$ cat src/rtl/write_dest_queue_if.sv
// write_dest_queue_if
//   Groups the write-request handshake, the register-bank write port, and the
//   forwarding lookup used by write_dest_queue.
//   master : the pipeline/driver side (issues requests, consumes head entry)
//   slave  : the queue itself
//   Signals:
//     rt, rd, rs, BancoWriteReg    destination candidates and select
//     wr_valid, wr_data, wr_ready  write request handshake
//     rf_we, rf_addr, rf_data      head entry toward the register bank
//     rf_ready                     register bank consumes head this cycle
//     rd_addr_a, fwd_hit_a,
//     fwd_data_a                   forwarding lookup
//     count, sel_err               occupancy and sticky invalid-select flag
interface write_dest_queue_if #(
  parameter int DATA_W = 32,
  parameter int IDX_W  = 5,
  parameter int DEPTH  = 4
);
  localparam int CNT_W = $clog2(DEPTH + 1);

  logic [IDX_W-1:0]  rt;
  logic [IDX_W-1:0]  rd;
  logic [IDX_W-1:0]  rs;
  logic [2:0]        BancoWriteReg;
  logic              wr_valid;
  logic [DATA_W-1:0] wr_data;
  logic              wr_ready;
  logic              rf_we;
  logic [IDX_W-1:0]  rf_addr;
  logic [DATA_W-1:0] rf_data;
  logic              rf_ready;
  logic [IDX_W-1:0]  rd_addr_a;
  logic              fwd_hit_a;
  logic [DATA_W-1:0] fwd_data_a;
  logic [CNT_W-1:0]  count;
  logic              sel_err;

  modport master (
    output rt, rd, rs, BancoWriteReg, wr_valid, wr_data, rf_ready, rd_addr_a,
    input  wr_ready, rf_we, rf_addr, rf_data, fwd_hit_a, fwd_data_a, count, sel_err
  );

  modport slave (
    input  rt, rd, rs, BancoWriteReg, wr_valid, wr_data, rf_ready, rd_addr_a,
    output wr_ready, rf_we, rf_addr, rf_data, fwd_hit_a, fwd_data_a, count, sel_err
  );
endinterface

$ cat src/rtl/write_dest_queue.sv
// write_dest_queue
//   Queue of pending register-bank writes. Each accepted request resolves its
//   destination index from BancoWriteReg (rt/rd/rs/29/31) and is stored with
//   its data; the head entry is presented to the register bank until it is
//   consumed. Writes to register 0 are acknowledged but dropped; invalid
//   selects are acknowledged, dropped, and latch sel_err until reset.
//   Optional forwarding lookup of pending writes is enabled by the macro
//   WRITE_DEST_FWD_EN; without it fwd_hit_a/fwd_data_a are tied to 0.
//   Ports:
//     clk   : single clock, rising edge
//     reset : asynchronous, active-high
//     bus   : write_dest_queue_if.slave (request, bank port, lookup, status)
module write_dest_queue #(
  parameter int DATA_W = 32,
  parameter int IDX_W  = 5,
  parameter int DEPTH  = 4
) (
  input  logic              clk,
  input  logic              reset,
  write_dest_queue_if.slave bus
);

  localparam int CW = $clog2(DEPTH + 1);
  localparam int PW = $clog2(DEPTH);

  logic [IDX_W-1:0]  r_addr [DEPTH];
  logic [DATA_W-1:0] r_data [DEPTH];
  logic [DEPTH-1:0]  r_vld;
  logic [PW-1:0]     r_head;
  logic [PW-1:0]     r_tail;
  logic [CW-1:0]     r_count;
  logic              r_sel_err;

  logic [IDX_W-1:0]  w_dest;
  logic              w_sel_bad;
  logic              w_ready;
  logic              w_accept;
  logic              w_enq;
  logic              w_deq;
  logic              w_nonempty;

  always_comb begin
    w_dest    = '0;
    w_sel_bad = 1'b0;
    case (bus.BancoWriteReg)
      3'd0:    w_dest = bus.rt;
      3'd1:    w_dest = bus.rd;
      3'd2:    w_dest = bus.rs;
      3'd3:    w_dest = IDX_W'(29);
      3'd4:    w_dest = IDX_W'(31);
      default: w_sel_bad = 1'b1;
    endcase
  end

  assign w_nonempty = (r_count != '0);
  assign w_ready    = (r_count < CW'(DEPTH));
  assign w_accept   = bus.wr_valid && w_ready;
  // Register 0 and invalid selects complete the handshake but never occupy a slot.
  assign w_enq      = w_accept && !w_sel_bad && (w_dest != '0);
  assign w_deq      = w_nonempty && bus.rf_ready;

  always_ff @(posedge clk or posedge reset) begin
    if (reset) begin
      r_head    <= '0;
      r_tail    <= '0;
      r_count   <= '0;
      r_sel_err <= 1'b0;
      r_vld     <= '0;
      for (int unsigned k = 0; k < DEPTH; k++) begin
        r_addr[k] <= '0;
        r_data[k] <= '0;
      end
    end else begin
      // enq and deq never target the same slot: enq needs not-full, deq needs not-empty.
      if (w_enq) begin
        r_addr[r_tail] <= w_dest;
        r_data[r_tail] <= bus.wr_data;
        r_vld[r_tail]  <= 1'b1;
        r_tail         <= r_tail + PW'(1);
      end
      if (w_deq) begin
        r_vld[r_head] <= 1'b0;
        r_head        <= r_head + PW'(1);
      end
      case ({w_enq, w_deq})
        2'b10:   r_count <= r_count + CW'(1);
        2'b01:   r_count <= r_count - CW'(1);
        default: r_count <= r_count;
      endcase
      if (w_accept && w_sel_bad) begin
        r_sel_err <= 1'b1;
      end
    end
  end

  assign bus.wr_ready = w_ready;
  assign bus.rf_we    = w_nonempty;
  assign bus.rf_addr  = w_nonempty ? r_addr[r_head] : '0;
  assign bus.rf_data  = w_nonempty ? r_data[r_head] : '0;
  assign bus.count    = r_count;
  assign bus.sel_err  = r_sel_err;

`ifdef WRITE_DEST_FWD_EN
  logic              w_fwd_hit;
  logic [DATA_W-1:0] w_fwd_data;
  logic [PW-1:0]     v_idx;

  // Walk from oldest to youngest so the last match (youngest) wins.
  always_comb begin
    w_fwd_hit  = 1'b0;
    w_fwd_data = '0;
    v_idx      = r_head;
    for (int unsigned k = 0; k < DEPTH; k++) begin
      v_idx = r_head + PW'(k);
      if (r_vld[v_idx] && (bus.rd_addr_a != '0) && (r_addr[v_idx] == bus.rd_addr_a)) begin
        w_fwd_hit  = 1'b1;
        w_fwd_data = r_data[v_idx];
      end
    end
  end

  assign bus.fwd_hit_a  = w_fwd_hit;
  assign bus.fwd_data_a = w_fwd_data;
`else
  logic w_unused_fwd;
  assign w_unused_fwd   = ^{bus.rd_addr_a, r_vld};
  assign bus.fwd_hit_a  = 1'b0;
  assign bus.fwd_data_a = '0;
`endif

endmodule

$ cat src/flat_wrapper.sv
// flat-port wrapper written by rule: the top's interface ports become plain ports
module write_dest_queue_flat 
#(
  parameter int DATA_W = 32,
  parameter int IDX_W  = 5,
  parameter int DEPTH  = 4
)
  (clk, reset, bus_rt, bus_rd, bus_rs, bus_BancoWriteReg, bus_wr_valid, bus_wr_data, bus_rf_ready, bus_rd_addr_a, bus_wr_ready, bus_rf_we, bus_rf_addr, bus_rf_data, bus_fwd_hit_a, bus_fwd_data_a, bus_count, bus_sel_err);
  write_dest_queue_if #(.DATA_W(DATA_W), .IDX_W(IDX_W), .DEPTH(DEPTH)) bus_i ();
  input  logic clk;
  input  logic reset;
  input wire logic [$bits(bus_i.rt)-1:0] bus_rt;
  input wire logic [$bits(bus_i.rd)-1:0] bus_rd;
  input wire logic [$bits(bus_i.rs)-1:0] bus_rs;
  input wire logic [$bits(bus_i.BancoWriteReg)-1:0] bus_BancoWriteReg;
  input wire logic [$bits(bus_i.wr_valid)-1:0] bus_wr_valid;
  input wire logic [$bits(bus_i.wr_data)-1:0] bus_wr_data;
  input wire logic [$bits(bus_i.rf_ready)-1:0] bus_rf_ready;
  input wire logic [$bits(bus_i.rd_addr_a)-1:0] bus_rd_addr_a;
  output wire logic [$bits(bus_i.wr_ready)-1:0] bus_wr_ready;
  output wire logic [$bits(bus_i.rf_we)-1:0] bus_rf_we;
  output wire logic [$bits(bus_i.rf_addr)-1:0] bus_rf_addr;
  output wire logic [$bits(bus_i.rf_data)-1:0] bus_rf_data;
  output wire logic [$bits(bus_i.fwd_hit_a)-1:0] bus_fwd_hit_a;
  output wire logic [$bits(bus_i.fwd_data_a)-1:0] bus_fwd_data_a;
  output wire logic [$bits(bus_i.count)-1:0] bus_count;
  output wire logic [$bits(bus_i.sel_err)-1:0] bus_sel_err;
  assign bus_i.rt = bus_rt;
  assign bus_i.rd = bus_rd;
  assign bus_i.rs = bus_rs;
  assign bus_i.BancoWriteReg = bus_BancoWriteReg;
  assign bus_i.wr_valid = bus_wr_valid;
  assign bus_i.wr_data = bus_wr_data;
  assign bus_i.rf_ready = bus_rf_ready;
  assign bus_i.rd_addr_a = bus_rd_addr_a;
  assign bus_wr_ready = bus_i.wr_ready;
  assign bus_rf_we = bus_i.rf_we;
  assign bus_rf_addr = bus_i.rf_addr;
  assign bus_rf_data = bus_i.rf_data;
  assign bus_fwd_hit_a = bus_i.fwd_hit_a;
  assign bus_fwd_data_a = bus_i.fwd_data_a;
  assign bus_count = bus_i.count;
  assign bus_sel_err = bus_i.sel_err;
  write_dest_queue #(.DATA_W(DATA_W), .IDX_W(IDX_W), .DEPTH(DEPTH)) u_core (.clk(clk), .reset(reset), .bus(bus_i));
endmodule
$ cat config.mk
export PLATFORM = asap7
export DESIGN_NAME = write_dest_queue_flat
export DESIGN_NICKNAME = d
export VERILOG_FILES = /design/src/rtl/write_dest_queue_if.sv /design/src/rtl/write_dest_queue.sv /design/src/flat_wrapper.sv
export SDC_FILE = /design/constraint.sdc
export NUM_CORES = 1
export LEC_CHECK = 0
export BUFFER_PORTS_ARGS = -buffer_cell BUFx2_ASAP7_75t_R
export CORE_UTILIZATION = 40
export CORNER = TC
export CTS_CLUSTER_DIAMETER = 5
export CTS_CLUSTER_SIZE = 28
export DETAILED_ROUTE_END_ITERATION = 8
export GPL_ROUTABILITY_DRIVEN = 0
export MAX_ROUTING_LAYER = M5
export PLACE_DENSITY = 0.72
export SLEW_MARGIN = 20
export SYNTH_ARGS = -nofsm -noshare
export SYNTH_HDL_FRONTEND = slang
export SYNTH_SLANG_ARGS = --single-unit
$ cat constraint.sdc
# times in ps, capacitances in fF
create_clock -name clk -period 480 [get_ports clk]
set_input_delay 24 -clock clk [delete_from_list [all_inputs] [get_ports clk]]
set_output_delay 24 -clock clk [all_outputs]
set_load 2 [all_outputs]
$ cat asap7_excerpts/config.mk
# Excerpt of asap7/config.mk
# A value set with ?= is a default, which the design's own settings replace.
export DONT_USE_CELLS          = *x1p*_ASAP7* *xp*_ASAP7*
export DONT_USE_CELLS          += SDF* ICG*
export PLACE_DENSITY ?= 0.60
export MIN_ROUTING_LAYER       ?= M2
export MIN_CLK_ROUTING_LAYER   ?= M4
export MAX_ROUTING_LAYER       ?= M7
$ cat asap7_excerpts/tech.lef
# Excerpt of asap7/lef/asap7_tech_1x_201209.lef
LAYER M2
  TYPE ROUTING ;
  DIRECTION HORIZONTAL ;
  WIDTH 0.018 ;
  PITCH 0.045 0.036 ;
END M2
LAYER M3
  TYPE ROUTING ;
  DIRECTION VERTICAL ;
  PITCH 0.036 ;
  WIDTH 0.018 ;
END M3
LAYER M4
  TYPE ROUTING ;
  DIRECTION HORIZONTAL ;
  PITCH 0.048 ;
  WIDTH 0.024 ;
END M4
LAYER M5
  TYPE ROUTING ;
  DIRECTION VERTICAL ;
  PITCH 0.048 ;
  WIDTH 0.024 ;
END M5
LAYER M6
  TYPE ROUTING ;
  DIRECTION HORIZONTAL ;
  PITCH 0.064 ;
  WIDTH 0.032 ;
END M6
LAYER M7
  TYPE ROUTING ;
  DIRECTION VERTICAL ;
  PITCH 0.064 ;
  WIDTH 0.032 ;
  TYPE ROUTING ;
  DIRECTION VERTICAL ;
END M7
# Excerpt of asap7/lef/asap7sc7p5t_28_R_1x_220121a.lef
SITE asap7sc7p5t
  CLASS CORE ;
  SIZE 0.054 BY 0.270 ;
END asap7sc7p5t
$ cat asap7_excerpts/setRC.tcl
# Excerpt of asap7/setRC.tcl
# kohm/um and fF/um, for estimates until the routed wires are extracted.
set_layer_rc -layer M2 -resistance 4.62311E-02 -capacitance 1.84542E-01
set_layer_rc -layer M3 -resistance 3.63251E-02 -capacitance 1.53955E-01
set_layer_rc -layer M4 -resistance 2.03083E-02 -capacitance 1.89434E-01
set_layer_rc -layer M5 -resistance 1.93005E-02 -capacitance 1.71593E-01
set_layer_rc -layer M6 -resistance 1.18619E-02 -capacitance 1.76146E-01
set_layer_rc -layer M7 -resistance 1.25311E-02 -capacitance 1.47030E-01
set_wire_rc -signal -resistance 3.23151E-02 -capacitance 1.73323E-01
set_wire_rc -clock -resistance 5.13971E-02 -capacitance 1.44549E-01
$ cat asap7_excerpts/cells.lib
/* Parts of the Liberty data used for synthesis and timing (excerpt, values as in the source).
   Cells: for some kinds of gate, the type with the most total area after synthesis of the first
   run. Some cells of the worst setup path after layout of the first run are included. Delay tables
   are given for some arcs of that path, cut to the rows and columns near its slews and loads. Where
   several tables fit an arc's edges, the slowest sets its delay; tables that set no delay on this
   path are left out. Units and nominal conditions, the same in each file, are given once. Other
   cells, attributes and tables are omitted. */
/* asap7/lib/NLDM/asap7sc7p5t_INVBUF_RVT_TT_nldm_220122.lib.gz */
library (asap7sc7p5t_INVBUF_RVT_TT_nldm_211120) {
  delay_model : table_lookup;
  capacitive_load_unit (1,ff);
  leakage_power_unit : "1pW";
  time_unit : "1ps";
  voltage_unit : "1V";
  nom_temperature : 25;
  nom_voltage : 0.7;
  operating_conditions (PVT_0P7V_25C) {
    process : 1;
    temperature : 25;
    voltage : 0.7;
  }
  lu_table_template (delay_template_7x7_x1) {
    variable_1 : input_net_transition;
    variable_2 : total_output_net_capacitance;
  }
  cell (BUFx2_ASAP7_75t_R) {
    area : 0.0729;
    pin (Y) {
      direction : output;
      function : "A";
      timing () {
        related_pin : "A";
        timing_sense : positive_unate;
        timing_type : combinational;
        cell_rise (delay_template_7x7_x1) {
          index_1 ("10, 20");
          index_2 ("1.44, 2.88, 5.76");
          values ( \
            "18.9382, 22.2233, 28.3809", \
            "22.2077, 25.515, 31.5351" \
          );
        }
      }
    }
    pin (A) {
      direction : input;
      capacitance : 0.534279;
      rise_capacitance : 0.534279;
      fall_capacitance : 0.53423;
    }
  }
  cell (BUFx3_ASAP7_75t_R) {
    area : 0.08748;
    pin (Y) {
      direction : output;
      function : "A";
      timing () {
        related_pin : "A";
        timing_sense : positive_unate;
        timing_type : combinational;
        cell_fall (delay_template_7x7_x1) {
          index_1 ("20, 40");
          index_2 ("46.08, 92.16");
          values ( \
            "72.2073, 122.171", \
            "78.6843, 128.637" \
          );
        }
      }
    }
    pin (A) {
      direction : input;
      capacitance : 0.62959;
      rise_capacitance : 0.62959;
      fall_capacitance : 0.629566;
    }
  }
}
/* asap7/lib/NLDM/asap7sc7p5t_OA_RVT_TT_nldm_211120.lib.gz */
library (asap7sc7p5t_OA_RVT_TT_nldm_211120) {
  lu_table_template (delay_template_7x7_x1) {
    variable_1 : input_net_transition;
    variable_2 : total_output_net_capacitance;
  }
  cell (OA211x2_ASAP7_75t_R) {
    area : 0.11664;
    pin (Y) {
      direction : output;
      function : "(A1 * B * C) + (A2 * B * C)";
      timing () {
        related_pin : "B";
        timing_sense : positive_unate;
        timing_type : combinational;
        when : "(A1 * !A2 * C)";
        cell_rise (delay_template_7x7_x1) {
          index_1 ("40, 80, 160");
          index_2 ("1.44, 2.88, 5.76");
          values ( \
            "35.2752, 39.3389, 46.2939", \
            "41.9264, 46.1961, 53.2508", \
            "51.2386, 55.7007, 62.8966" \
          );
        }
      }
    }
    pin (A1) {
      direction : input;
      capacitance : 0.488092;
      rise_capacitance : 0.483123;
      fall_capacitance : 0.488092;
    }
    pin (A2) {
      direction : input;
      capacitance : 0.516908;
      rise_capacitance : 0.516651;
      fall_capacitance : 0.516908;
    }
    pin (B) {
      direction : input;
      capacitance : 0.393812;
      rise_capacitance : 0.393812;
      fall_capacitance : 0.387549;
    }
    pin (C) {
      direction : input;
      capacitance : 0.404454;
      rise_capacitance : 0.404454;
      fall_capacitance : 0.395856;
    }
  }
  cell (OA21x2_ASAP7_75t_R) {
    area : 0.10206;
    leakage_power () {
      value : 177.822;
    }
    pin (Y) {
      direction : output;
      function : "(A1 * B) + (A2 * B)";
      timing () {
        related_pin : "A2";
        timing_sense : positive_unate;
        timing_type : combinational;
        cell_rise (delay_template_7x7_x1) {
          index_1 ("10, 20, 40");
          index_2 ("1.44, 2.88");
          values ( \
            "21.9589, 25.6327", \
            "25.0815, 28.7889", \
            "30.4579, 34.2161" \
          );
        }
      }
    }
    pin (A1) {
      direction : input;
      capacitance : 0.554684;
      rise_capacitance : 0.547145;
      fall_capacitance : 0.554684;
    }
    pin (A2) {
      direction : input;
      capacitance : 0.584891;
      rise_capacitance : 0.583924;
      fall_capacitance : 0.584891;
    }
    pin (B) {
      direction : input;
      capacitance : 0.572654;
      rise_capacitance : 0.572654;
      fall_capacitance : 0.565111;
    }
  }
}
/* asap7/lib/NLDM/asap7sc7p5t_SEQ_RVT_TT_nldm_220123.lib */
library (asap7sc7p5t_SEQ_RVT_TT_nldm_220123) {
  lu_table_template (delay_template_7x7) {
    variable_1 : input_net_transition;
    variable_2 : total_output_net_capacitance;
  }
  cell (DFFASRHQNx1_ASAP7_75t_R) {
    area : 0.37908;
    leakage_power () {
      value : 288.555;
    }
    pin (QN) {
      direction : output;
      function : "IQN";
      timing () {
        related_pin : "CLK";
        timing_sense : non_unate;
        timing_type : rising_edge;
        cell_fall (delay_template_7x7) {
          index_1 ("10, 20");
          index_2 ("0.72, 1.44, 2.88");
          values ( \
            "54.0278, 59.8579, 68.9454", \
            "57.3852, 63.2169, 72.3062" \
          );
        }
      }
    }
    pin (CLK) {
      direction : input;
      capacitance : 0.462899;
      rise_capacitance : 0.462899;
      fall_capacitance : 0.461096;
    }
    pin (D) {
      direction : input;
      capacitance : 0.561679;
      rise_capacitance : 0.561679;
      fall_capacitance : 0.558755;
    }
    pin (RESETN) {
      direction : input;
      capacitance : 0.73979;
      rise_capacitance : 0.73979;
      fall_capacitance : 0.737324;
    }
    pin (SETN) {
      direction : input;
      capacitance : 1.07945;
      rise_capacitance : 1.07724;
      fall_capacitance : 1.07945;
    }
    ff (IQN,IQNN) {
      clear : "!SETN";
      clocked_on : "CLK";
      next_state : "!D";
      preset : "!RESETN";
    }
  }
}
/* asap7/lib/NLDM/asap7sc7p5t_SIMPLE_RVT_TT_nldm_211120.lib.gz */
library (asap7sc7p5t_SIMPLE_RVT_TT_nldm_211120) {
  lu_table_template (delay_template_7x7_x1) {
    variable_1 : input_net_transition;
    variable_2 : total_output_net_capacitance;
  }
  cell (NAND2x1_ASAP7_75t_R) {
    area : 0.08748;
    pin (Y) {
      direction : output;
      function : "(!A) + (!B)";
      timing () {
        related_pin : "A";
        timing_sense : negative_unate;
        timing_type : combinational;
        cell_rise (delay_template_7x7_x1) {
          index_1 ("160, 320");
          index_2 ("0.72, 1.44, 2.88");
          values ( \
            "40.4332, 48.1528, 60.5689", \
            "57.4361, 67.6185, 84.5849" \
          );
        }
      }
    }
    pin (A) {
      direction : input;
      capacitance : 0.990183;
      rise_capacitance : 0.990183;
      fall_capacitance : 0.953971;
    }
    pin (B) {
      direction : input;
      capacitance : 0.990331;
      rise_capacitance : 0.988843;
      fall_capacitance : 0.990331;
    }
  }
  cell (OR3x1_ASAP7_75t_R) {
    area : 0.08748;
    leakage_power () {
      value : 98.7865;
    }
    pin (Y) {
      direction : output;
      function : "(A) + (B) + (C)";
    }
    pin (A) {
      direction : input;
      capacitance : 0.591509;
      rise_capacitance : 0.591509;
      fall_capacitance : 0.589412;
    }
    pin (B) {
      direction : input;
      capacitance : 0.553062;
      rise_capacitance : 0.541743;
      fall_capacitance : 0.553062;
    }
    pin (C) {
      direction : input;
      capacitance : 0.553348;
      rise_capacitance : 0.540973;
      fall_capacitance : 0.553348;
    }
  }
}
; ---- After elaboration in Yosys (flattened, before gate mapping)
; Cells that the tools add are included.
[op_classes]
addsub = 4
mux = 17
n_eq_ne = 6
n_reduce_logical = 11
bitwise = 2
n_lt_le_gt_ge = 4
[ops]
columns = op, count
row1 = bitwise mux 128 bit, 1
row2 = 2-to-1 mux 32 bit, 4
row3 = binary-select mux 32 bit (select 2 bit), 1
row4 = demux 32 bit (select 2 bit), 1
row5 = one-hot mux 5 bit (5 select lines), 1
row6 = bitwise mux 20 bit, 1
row7 = 2-to-1 mux 5 bit, 4
row8 = binary-select mux 5 bit (select 2 bit), 1
row9 = demux 5 bit (select 2 bit), 1
row10 = "== test 3 x 2 -> 1 bit, second input constant", 2
row11 = ">= comparator 3 bit, second input constant", 2
row12 = logical AND 1 bit, 6
row13 = NOT 2 -> 3 bit, 2
row14 = one-hot mux 3 bit (2 select lines), 1
row15 = nonzero test 5 bit, 1
row16 = OR reduction 5 bit, 1
row17 = "adder 2 x 1 -> 2 bit, second input constant", 2
row18 = "adder 3 x 1 -> 3 bit, second input constant", 1
row19 = "== test 3 x 1 -> 1 bit, second input constant", 1
row20 = "== test 3 bit, second input constant", 1
row21 = zero test 3 bit, 1
row22 = "less-than comparator 3 x 1 -> 1 bit, second input constant", 1
row23 = "less-than comparator 3 bit, second input constant", 1
row24 = nonzero test 3 bit, 1
row25 = other kinds (5), 5
[totals]
ff_bits = 156
out_inout_bits = 76
wordCells = 56
input_bits = 59

; ---- Depth between registers and ports, before layout
; Gate-level depths: netlist of the first run.
[depth]
word_depth = 6
depth_mapped = 9
depth_no_buf = 6

; ---- Least setup slack after synthesis of the first run
; OpenSTA, ideal clock, no wires.
[synth_timing]
path_kind = register -> register
startpoint = register u_core.r_count[2], in the netlist u_core.bus.count[2]
endpoint = register u_core.r_addr[5] (netlist bit)
synth_period_minus_slack_ps = 326.8
setup_time_ps = 27.6
required_time_ps = 452.4
arrival_ps = 299.2
path_slack_ps = 153.2
path_buffers = 3
stages_incl_launch_ff = 9
path_cell_list = DFFASRHQNx1 -> NAND2x1 -> AO21x1 -> BUFx2 -> OR3x1 -> BUFx2 -> BUFx2 -> OR3x1 -> OAI21x1
[synth_via]
elab_chain_cells = 4
[synth_lines]
columns = item, line_no
row1 = start: declaration, write_dest_queue.sv:31  ; logic [CW-1:0] r_count;
row2 = start signal: assignment, write_dest_queue.sv:86  ; 2'b10: r_count <= r_count + CW'(1);
row3 = start signal: assignment, write_dest_queue.sv:87  ; 2'b01: r_count <= r_count - CW'(1);
row4 = start signal: assignment, write_dest_queue.sv:88  ; default: r_count <= r_count;
row5 = less-than comparator 3 bit, write_dest_queue.sv:56  ; assign w_ready = (r_count < CW'(DEPTH));
row6 = logical AND 1 bit, write_dest_queue.sv:57  ; assign w_accept = bus.wr_valid && w_ready;
row7 = logical AND 1 bit (2 in a row), write_dest_queue.sv:59  ; assign w_enq = w_accept && !w_sel_bad && (w_dest != '0);
row8 = end signal: indexed assignment, write_dest_queue.sv:76  ; r_addr[r_tail] <= w_dest;
row9 = end: declaration, write_dest_queue.sv:26  ; logic [IDX_W-1:0] r_addr [DEPTH];
; Every way passes these cells.
; A chain may end at the register's enable or synchronous reset.

; ---- Worst setup path after layout of the first run
[layout_timing]
startpoint = register u_core.r_head[0]
endpoint = output port bus_rf_data[7]
[layout_via]
elab_chain_cells = 5
[layout_lines]
columns = item, line_no
row1 = start: declaration, write_dest_queue.sv:29  ; logic [PW-1:0] r_head;
row2 = start signal: assignment, write_dest_queue.sv:83  ; r_head <= r_head + PW'(1);
row3 = NOT 2 -> 3 bit (not written as such), write_dest_queue.sv:99  ; assign bus.rf_data = w_nonempty ? r_data[r_head] : '0;
row4 = binary-select mux 32 bit (select 2 bit), write_dest_queue.sv:99
row5 = 2-to-1 mux 32 bit (not written as such) (2 in a row), write_dest_queue.sv:99
row6 = 2-to-1 mux 32 bit, write_dest_queue.sv:99
row7 = end: declaration, flat_wrapper.sv:23  ; output wire logic [$bits(bus_i.rf_data)-1:0] bus_rf_data;
; Every way passes these cells. The select of a mux whose other input is x is not followed.

; ---- Use of the excerpt's cells after synthesis of the first run
[synth_cell_usage]
columns = lib_cell, count, total_area_um2
row1 = DFFASRHQNx1, 156, 59.136
row2 = OA21x2, 176, 17.963
row3 = OR3x1, 148, 12.947
row4 = OA211x2, 77, 8.981
row5 = NAND2x1, 78, 6.823
row6 = BUFx2, 81, 5.905
row7 = BUFx3, 9, 0.787
row8 = other types (25), 244, 18.065
row9 = all cells, 969, 130.608

; ---- Slew, load and delay along the final worst setup path of the first run
; Extracted parasitics: loads include the wires, and delays are computed at the effective capacitance, not at the whole load.
[layout_launch]
path_kind = register -> output
launch_clk_at_ps = 83.1
[layout_arcs]
columns = lib_cell, pins, edge_in_out, wire_delay_in_ps, input_slew_ps, load_cap_fF, arc_delay_ps, out_arrival_ps
row1 = DFFASRHQNx1, CLK->QN, rise->fall, 0.0, 15.1, 1.90, 64.5, 147.5
row2 = BUFx3, A->Y, fall->fall, 0.1, 31.6, 59.87, 67.7, 215.3
row3 = NAND2x1, A->Y, fall->rise, 39.5, 196.8, 0.57, 42.6, 297.4
row4 = OA211x2, B->Y, rise->rise, 0.0, 42.0, 0.65, 33.4, 330.8
row5 = OA21x2, A2->Y, rise->rise, 0.0, 17.0, 0.61, 22.0, 352.9
row6 = BUFx2, A->Y, rise->rise, 0.0, 11.0, 2.33, 21.1, 374.1
[layout_path_end]
arrival_ps = 374.4
required_time_ps = 456.0
path_slack_ps = 81.6

==> results of run 1 <==
registers in the layout, indices dropped and copies added (netlist names):
name / cells
u_core.r_addr: 20
u_core.r_head: 2
u_core.r_data: 128
u_core.r_tail: 2
u_core.bus.sel_err: 1
u_core.bus.count: 3
power breakdown:
part           switching [mW]  internal (mW)  leakage [nW]
Sequential              0.118          0.689          28.1
Clock                   0.151          0.195          7.26
Combinational           0.495          0.589          67.7
Total                   0.765           1.47           103
logic make-up (layout without fill, tap and decap cells):
| group | after synthesis | after routing | synth area share, % |
|---|---|---|---|
| xor gates and xnor gates | 6 | 6 | 0.737 |
| other | 2 | 189 | 0.0670 |
| and+or+nand+nor | 263 | 263 | 18.5 |
| AOI/OAI and AO/OA | 279 | 279 | 23.0 |
| buffers and inverters | 263 | 354 | 12.5 |
| DFF | 156 | 156 | 45.3 |
routing by layer:
layer | wire, um | vias to the layer above | track usage, %
M6 | 0 | 0 | -
M2 | 1120 | 5275 | 20.6
M3 | 1350 | 647 | 16.9
M1 | - | 3534 | -
M7 | 0 | - | -
M5 | 55 | 0 | 1.53
M4 | 293 | 73 | 2.24
area by class of cell:
class,instances,area [um2],area share [%]
clock buffers,24,4.45,2.94
clock inverters,8,0.671,0.443
inverters,152,6.71,4.43
multi-input cells,548,55.1,36.4
flip-flops and latches,156,59.1,39.0
well taps,132,3.85,2.54
tie cells,189,8.27,5.46
repair buffers,170,13.3,8.80
cell usage after synthesis, drive strengths merged:
| cell type | instances |
|---|---|
| XOR2 | 1 |
| TIEHI | 1 |
| OAI22 | 1 |
| NOR2 | 8 |
| TIELO | 1 |
| NAND3 | 1 |
| DFFASRHQN | 156 |
| OA211 | 77 |
| OAI21 | 17 |
| OR3 | 148 |
| AOI221 | 1 |
| XNOR2 | 5 |
| AND3 | 7 |
| OA21 | 176 |
| AND4 | 7 |
| NOR3 | 4 |
| NAND2 | 78 |
| INV | 152 |
| BUF | 111 |
| OR4 | 1 |
| AND5 | 2 |
| AO21 | 3 |
| OR2 | 7 |
| AOI21 | 4 |
worst reg2reg max path, stage delays in order (launching register included):
cell,delay [ps]
DFFASRHQNx1,84
NAND2x1,16
AO21x1,50
OR3x1,44
BUFx3,34
NOR2x2,84
OA21x2,52
cells in the final DEF (no fill, tap or decap), types with 2 or more instances in the layout:
master       netlist  final
AND3x1             7      7
TIEHIx1            1    156
BUFx6f            17      4
INVx1            151    150
NOR2x2             4      4
OAI21x1           17     17
INVx3              0      3
TIELOx1            1     33
DFFASRHQNx1      156    156
AND4x1             5      5
NOR3x1             3      3
BUFx10             0     19
BUFx8              0      3
AO21x1             3      3
INVx4              0      5
OR3x1            148    148
OR2x2              7      7
NOR2x1             4      4
AND4x2             2      2
AOI21x1            4      4
BUFx3              9     10
XNOR2x2            5      5
NAND2x1           78     78
OA21x2           176    176
OA211x2           77     77
BUFx2             81    156
how the worst min path moves through the flow:
stage,end,cells after the start
floorplan,u_core.bus.count[2]$_DFFE_PP0P_,2
global placement,u_core.r_addr[12]$_DFFE_PP0P_,1
detailed placement,u_core.r_addr[2]$_DFFE_PP0P_,1
CTS,u_core.r_addr[1]$_DFFE_PP0P_,4
global route,u_core.r_data[66]$_DFFE_PP0P_,5
finish,u_core.r_data[98]$_DFFE_PP0P_,5
what timing repair did:
| action | CTS | global route |
|---|---|---|
| resized for setup | 0 | 0 |
| hold buffers | 40 | 18 |
| endpoints found under the hold margin | 205 | 100 |
| endpoints found under the setup margin | 0 | 0 |
==> results.py, run 1 <==
metrics = {
    "cts": {
        "cts_setup_buffers": 0,
        "path_clk_slew_ps": 18,
        "cts_buffers": 17,
        "cts_buffer_depth": 2,
        "htreeDepth": 4,
        "cts_sinks": 156,
        "cts_tree": "built",
        "root_buffer": "BUFx4",
        "clk_latency_ps": 84,
    },
    "status": {
        "status": "finished, violations left",
        "violations": "negative hold slack",
    },
    "layout": {
        "area_growth_pct": 16.0,
        "stdcell_count": 1379,
        "layout-drive-gt1-share_pct": 38.3,
        "fillers": 1602,
        "nets": 1293,
        "diodes": 0,
        "finalInstanceArea_um2": 151,
        "final_core_util_pct": 47.1,
    },
    "setup_path": {
        "crit_path_start": "u_core.r_head[0]$_DFFE_PP0P_",
        "rr_worst_depth": 6,
        "crit_chain": "BUFx3 -> NAND2x1 -> OA211x2 -> OA21x2 -> BUFx2",
        "cp-endpoint": "bus_rf_data[7]",
        "critical_path_class": "register to primary output",
        "r2r_slack_ps": 95,
        "crit_buf_inv": 2,
        "slowest_delay_ps": 68,
        "timing.rr.end": "u_core.r_data[15]$_DFFE_PP0P_",
        "cp_num_cells": 5,
        "cp_max_fo": 68,
        "required_ps": 456,
        "arrival_ps": 374,
        "end_kind": "primary output",
        "cp-start-kind": "register",
        "cpMaxStageDelayCell": "BUFx3",
        "crit_family": "buffers and inverters",
        "reg2reg_from": "u_core.bus.count[2]$_DFFE_PP0P_",
    },
    "timing": {
        "max_slew.worst_pin.slew_ps": 234,
        "whs_ps": -0.832,
        "max_freq_ghz": 2.51,
        "setup-violations-final": 0,
        "setup_tns_ps": 0,
        "setup_slack_ps": 81.6,
        "slew_headroom_pct": 26.9,
        "min_period_ps": 398,
        "finalCritPeriodShare_pct": 83.0,
        "rsz0062_at_grt": "no",
        "hold_viol": 1,
        "fin_worst_skew_ps": 5.30,
        "drv_slew": 0,
    },
    "grt": {
        "grtUsageTotal_pct": 11.0,
        "grt_pass1_wl_mm": 4.39,
        "grt_overflow_total": 0,
        "grt_max_degree": 157,
        "grt_pass1_vias": 8569,
    },
    "synthesis": {
        "netlist_area_um2": 131,
        "yosys.area.top_type": "DFFASRHQNx1",
        "ys_warn_count": 1,
        "synth_seq_cells": 156,
        "netlist.area_leader.share_pct": 45.3,
        "synthCells": 969,
        "synthTopCellsByArea": "DFFASRHQNx1 45%, OA21x2 14%, OR3x1 9.9%",
        "ys_seq_area_share_pct": 45.3,
        "netlist-cell-type-count": 32,
        "syn_area_per_cell_um2": 0.135,
    },
    "placed_design": {
        "portBuffers": 96,
        "pre_cts_slack_ps": 66.1,
        "place_inst": 1288,
        "hpwl_mm": 1.60,
        "postPlaceCellArea_um2": 142,
    },
    "route": {
        "vias": 9529,
        "viasPerCell": 6.91,
        "drtIter0Drc": 277,
        "drc": 0,
        "wl_per_cell_um": 2.04,
        "antenna_left": 0,
        "wl_mm": 2.82,
        "firstDrtPassIters": 4,
    },
    "floorplan": {
        "rows": 66,
        "fp.dieW_um": 20.1,
        "die-area_um2": 403,
        "ios": 135,
        "floorplan.initialDensity_pct": 40.6,
        "core_um2": 321,
        "die_height_um": 20.1,
    },
    "job": {
        "maxCapViolations": 0,
    },
    "min_path": {
        "hold_class": "primary input to async pin",
    },
    "power_and_ir_drop": {
        "p_leak_nw": 103,
        "p_per_area_nw_per_um2": 14800,
        "vdd_drop_max_mv": 4.68,
        "fin_total_pwr_mw": 2.24,
    },
}
Note: power is estimated with default switching activity, not from simulation.
==> run 2, diff against run 1 <==
- PLACE_DENSITY: 0.72 -> 0.74
- clock period: 480 -> 330 ps (I/O delays scaled with it)
==> results.py, run 2 (synthesis results as in run 1) <==
metrics = {
    "status": {
        "status": "finished, violations left",
        "violations": "negative setup slack",
    },
    "placed_design": {
        "place_inst": 1314,
        "pre_cts_slack_ps": 5.25,
        "postPlaceCellArea_um2": 145,
        "hpwl_mm": 1.80,
        "portBuffers": 96,
    },
    "layout": {
        "diodes": 0,
        "mostFrequentLayoutCells": "176 x OA21x2, 173 x BUFx2, 156 x DFFASRHQNx1, 156 x TIEHIx1, 149 x INVx1",
        "final_common_cell": "OA21x2",
        "fillers": 1621,
        "final_core_util_pct": 48.9,
        "area_growth_pct": 20.3,
        "largest_reg_flops": 128,
        "nets": 1341,
        "layout-drive-gt1-share_pct": 40.9,
        "top_register": "u_core.r_data",
        "stdcell_count": 1427,
        "finalInstanceArea_um2": 157,
    },
    "setup_path": {
        "slowest_delay_ps": 60,
        "end_kind": "primary output",
        "cp_max_fo": 41,
        "crit_buf_inv": 3,
        "arrival_ps": 327,
        "crit_chain": "BUFx6f -> BUFx16f -> NAND2x1 -> OA211x2 -> OA21x2 -> BUFx2",
        "cpMaxStageDelayCell": "DFFASRHQNx1",
        "rr_worst_depth": 6,
        "critical_path_class": "register to primary output",
        "cp-start-kind": "register",
        "required_ps": 314,
        "timing.rr.end": "u_core.r_data[78]$_DFFE_PP0P_",
        "r2r_slack_ps": 27,
        "reg2reg_from": "u_core.bus.count[2]$_DFFE_PP0P_",
        "crit_family": "buffers and inverters",
    },
    "grt": {
        "grt_max_degree": 83,
        "grt_pass1_vias": 8828,
        "grt_pass1_wl_mm": 4.52,
        "grt_overflow_total": 0,
        "grtUsageTotal_pct": 11.3,
    },
    "timing": {
        "fin_worst_skew_ps": 6.21,
        "slew_headroom_pct": 43.1,
        "finalCritPeriodShare_pct": 104,
        "setup_slack_ps": -13.5,
        "rsz0062_at_grt": "yes",
        "max_slew.worst_pin.slew_ps": 182,
        "setup-violations-final": 9,
        "drv_slew": 0,
        "max_freq_ghz": 2.91,
        "min_period_ps": 343,
        "hold_viol": 0,
    },
    "power_and_ir_drop": {
        "combPwrFrac_pct": 49.9,
        "fin_total_pwr_mw": 3.35,
        "swShare_pct": 34.6,
        "pwr-share-clk_pct": 15.3,
        "p_per_area_nw_per_um2": 21300,
        "vdd_drop_max_mv": 6.84,
        "seqPwrFrac_pct": 34.9,
        "p_switching_mw": 1.16,
        "p_leak_nw": 112,
        "p_int_mw": 2.19,
    },
    "route": {
        "antenna_left": 0,
        "wl_mm": 2.93,
        "firstDrtPassIters": 4,
        "wl_per_cell_um": 2.05,
        "viasPerCell": 6.95,
        "drc": 0,
        "vias": 9920,
        "drtIter0Drc": 238,
    },
    "cts": {
        "htreeDepth": 4,
        "cts_tree": "built",
        "cts_buffer_depth": 2,
        "cts_buffers": 17,
        "path_clk_slew_ps": 19,
        "clk_latency_ps": 86,
        "cts_sinks": 156,
        "root_buffer": "BUFx4",
    },
    "floorplan": {
        "die_height_um": 20.1,
        "floorplan.initialDensity_pct": 40.6,
        "die-area_um2": 403,
        "rows": 66,
        "ios": 135,
        "core_um2": 321,
        "fp.dieW_um": 20.1,
    },
    "min_path": {
        "hold_class": "primary input to register",
        "min_from": "bus_rt[1]",
        "hold_depth": 5,
        "holdPathEnd": "u_core.r_addr[1]$_DFFE_PP0P_",
    },
    "job": {
        "maxCapViolations": 0,
    },
}
==> run 2: stage by stage <==
stage	TNS (ps)	hold WS, ps
after CTS	-15.6	0.745
final	-86.1	2.61
after floorplan	0	29.9
after global placement	0	43.6
after global routing	-192	1.42
after detailed placement	0	42.9
==> run 2: power groups by stage <==
stage          registers, mW  logic [mW]  clock network, mW
6_report                1.17        1.67              0.512
5_1_grt                 1.18        1.75              0.531
4_1_cts                 1.17        1.63              0.515
3_5_place_dp            1.18        1.59                  0
3_3_place_gp            1.17        1.58                  0
2_1_floorplan           1.16        1.31                  0
==> run 2: per-layer routing <==
metal  global-route usage (%)  part of all wire [%]  wire [um]  vias to the layer above
M4                       2.15                    12        351                       92
M7                          -                     0          0                        -
M6                          -                     0          0                        0
M5                       2.01                   2.4         69                        0
M1                          -                     -          -                     3629
M3                       17.7                    50       1450                      741
M2                       20.5                    36       1050                     5458
==> run 2: area by class of cell <==
cell class	instances	area, um2	share of cell area, %
clock inverter	10	1.14	0.724
timing repair buffer	218	18.4	11.7
tap	132	3.85	2.45
sequential	156	59.1	37.6
tie	189	8.27	5.26
multi-input combinational	548	55.3	35.2
clock buffer	22	4.26	2.71
inverter	152	6.74	4.29
==> run 2: worst reg2reg max path, stage by stage, from the launching register on <==
cell and delay, ps:
DFFASRHQNx1 63, NAND2x1 12, AO21x1 49, OR3x2 69, NOR2x2 20, BUFx6f 34, OA21x2 36
==> run 2: worst max-delay path by stage <==
stage | from | end | cells past startpoint
final | u_core.r_head[0]$_DFFE_PP0P_ | bus_rf_data[5] | 6
after global routing | u_core.r_head[0]$_DFFE_PP0P_ | bus_rf_data[7] | 6
after CTS | u_core.r_head[0]$_DFFE_PP0P_ | bus_rf_data[7] | 5
after detailed placement | bus_BancoWriteReg[1] | u_core.r_addr[0]$_DFFE_PP0P_ | 9
after global placement | bus_BancoWriteReg[1] | u_core.r_addr[0]$_DFFE_PP0P_ | 9
after floorplan | u_core.bus.count[2]$_DFFE_PP0P_ | u_core.r_addr[5]$_DFFE_PP0P_ | 8
==> run 2: repair_timing <==
| action | in CTS | in global routing |
|---|---|---|
| hold buffers | 76 | 0 |
| setup endpoints to repair | 38 | 54 |
| cloned | 0 | 2 |
| endpoints found under the hold margin | 174 | 0 |
| setup buffers | 0 | 3 |
| gates resized for setup | 13 | 15 |
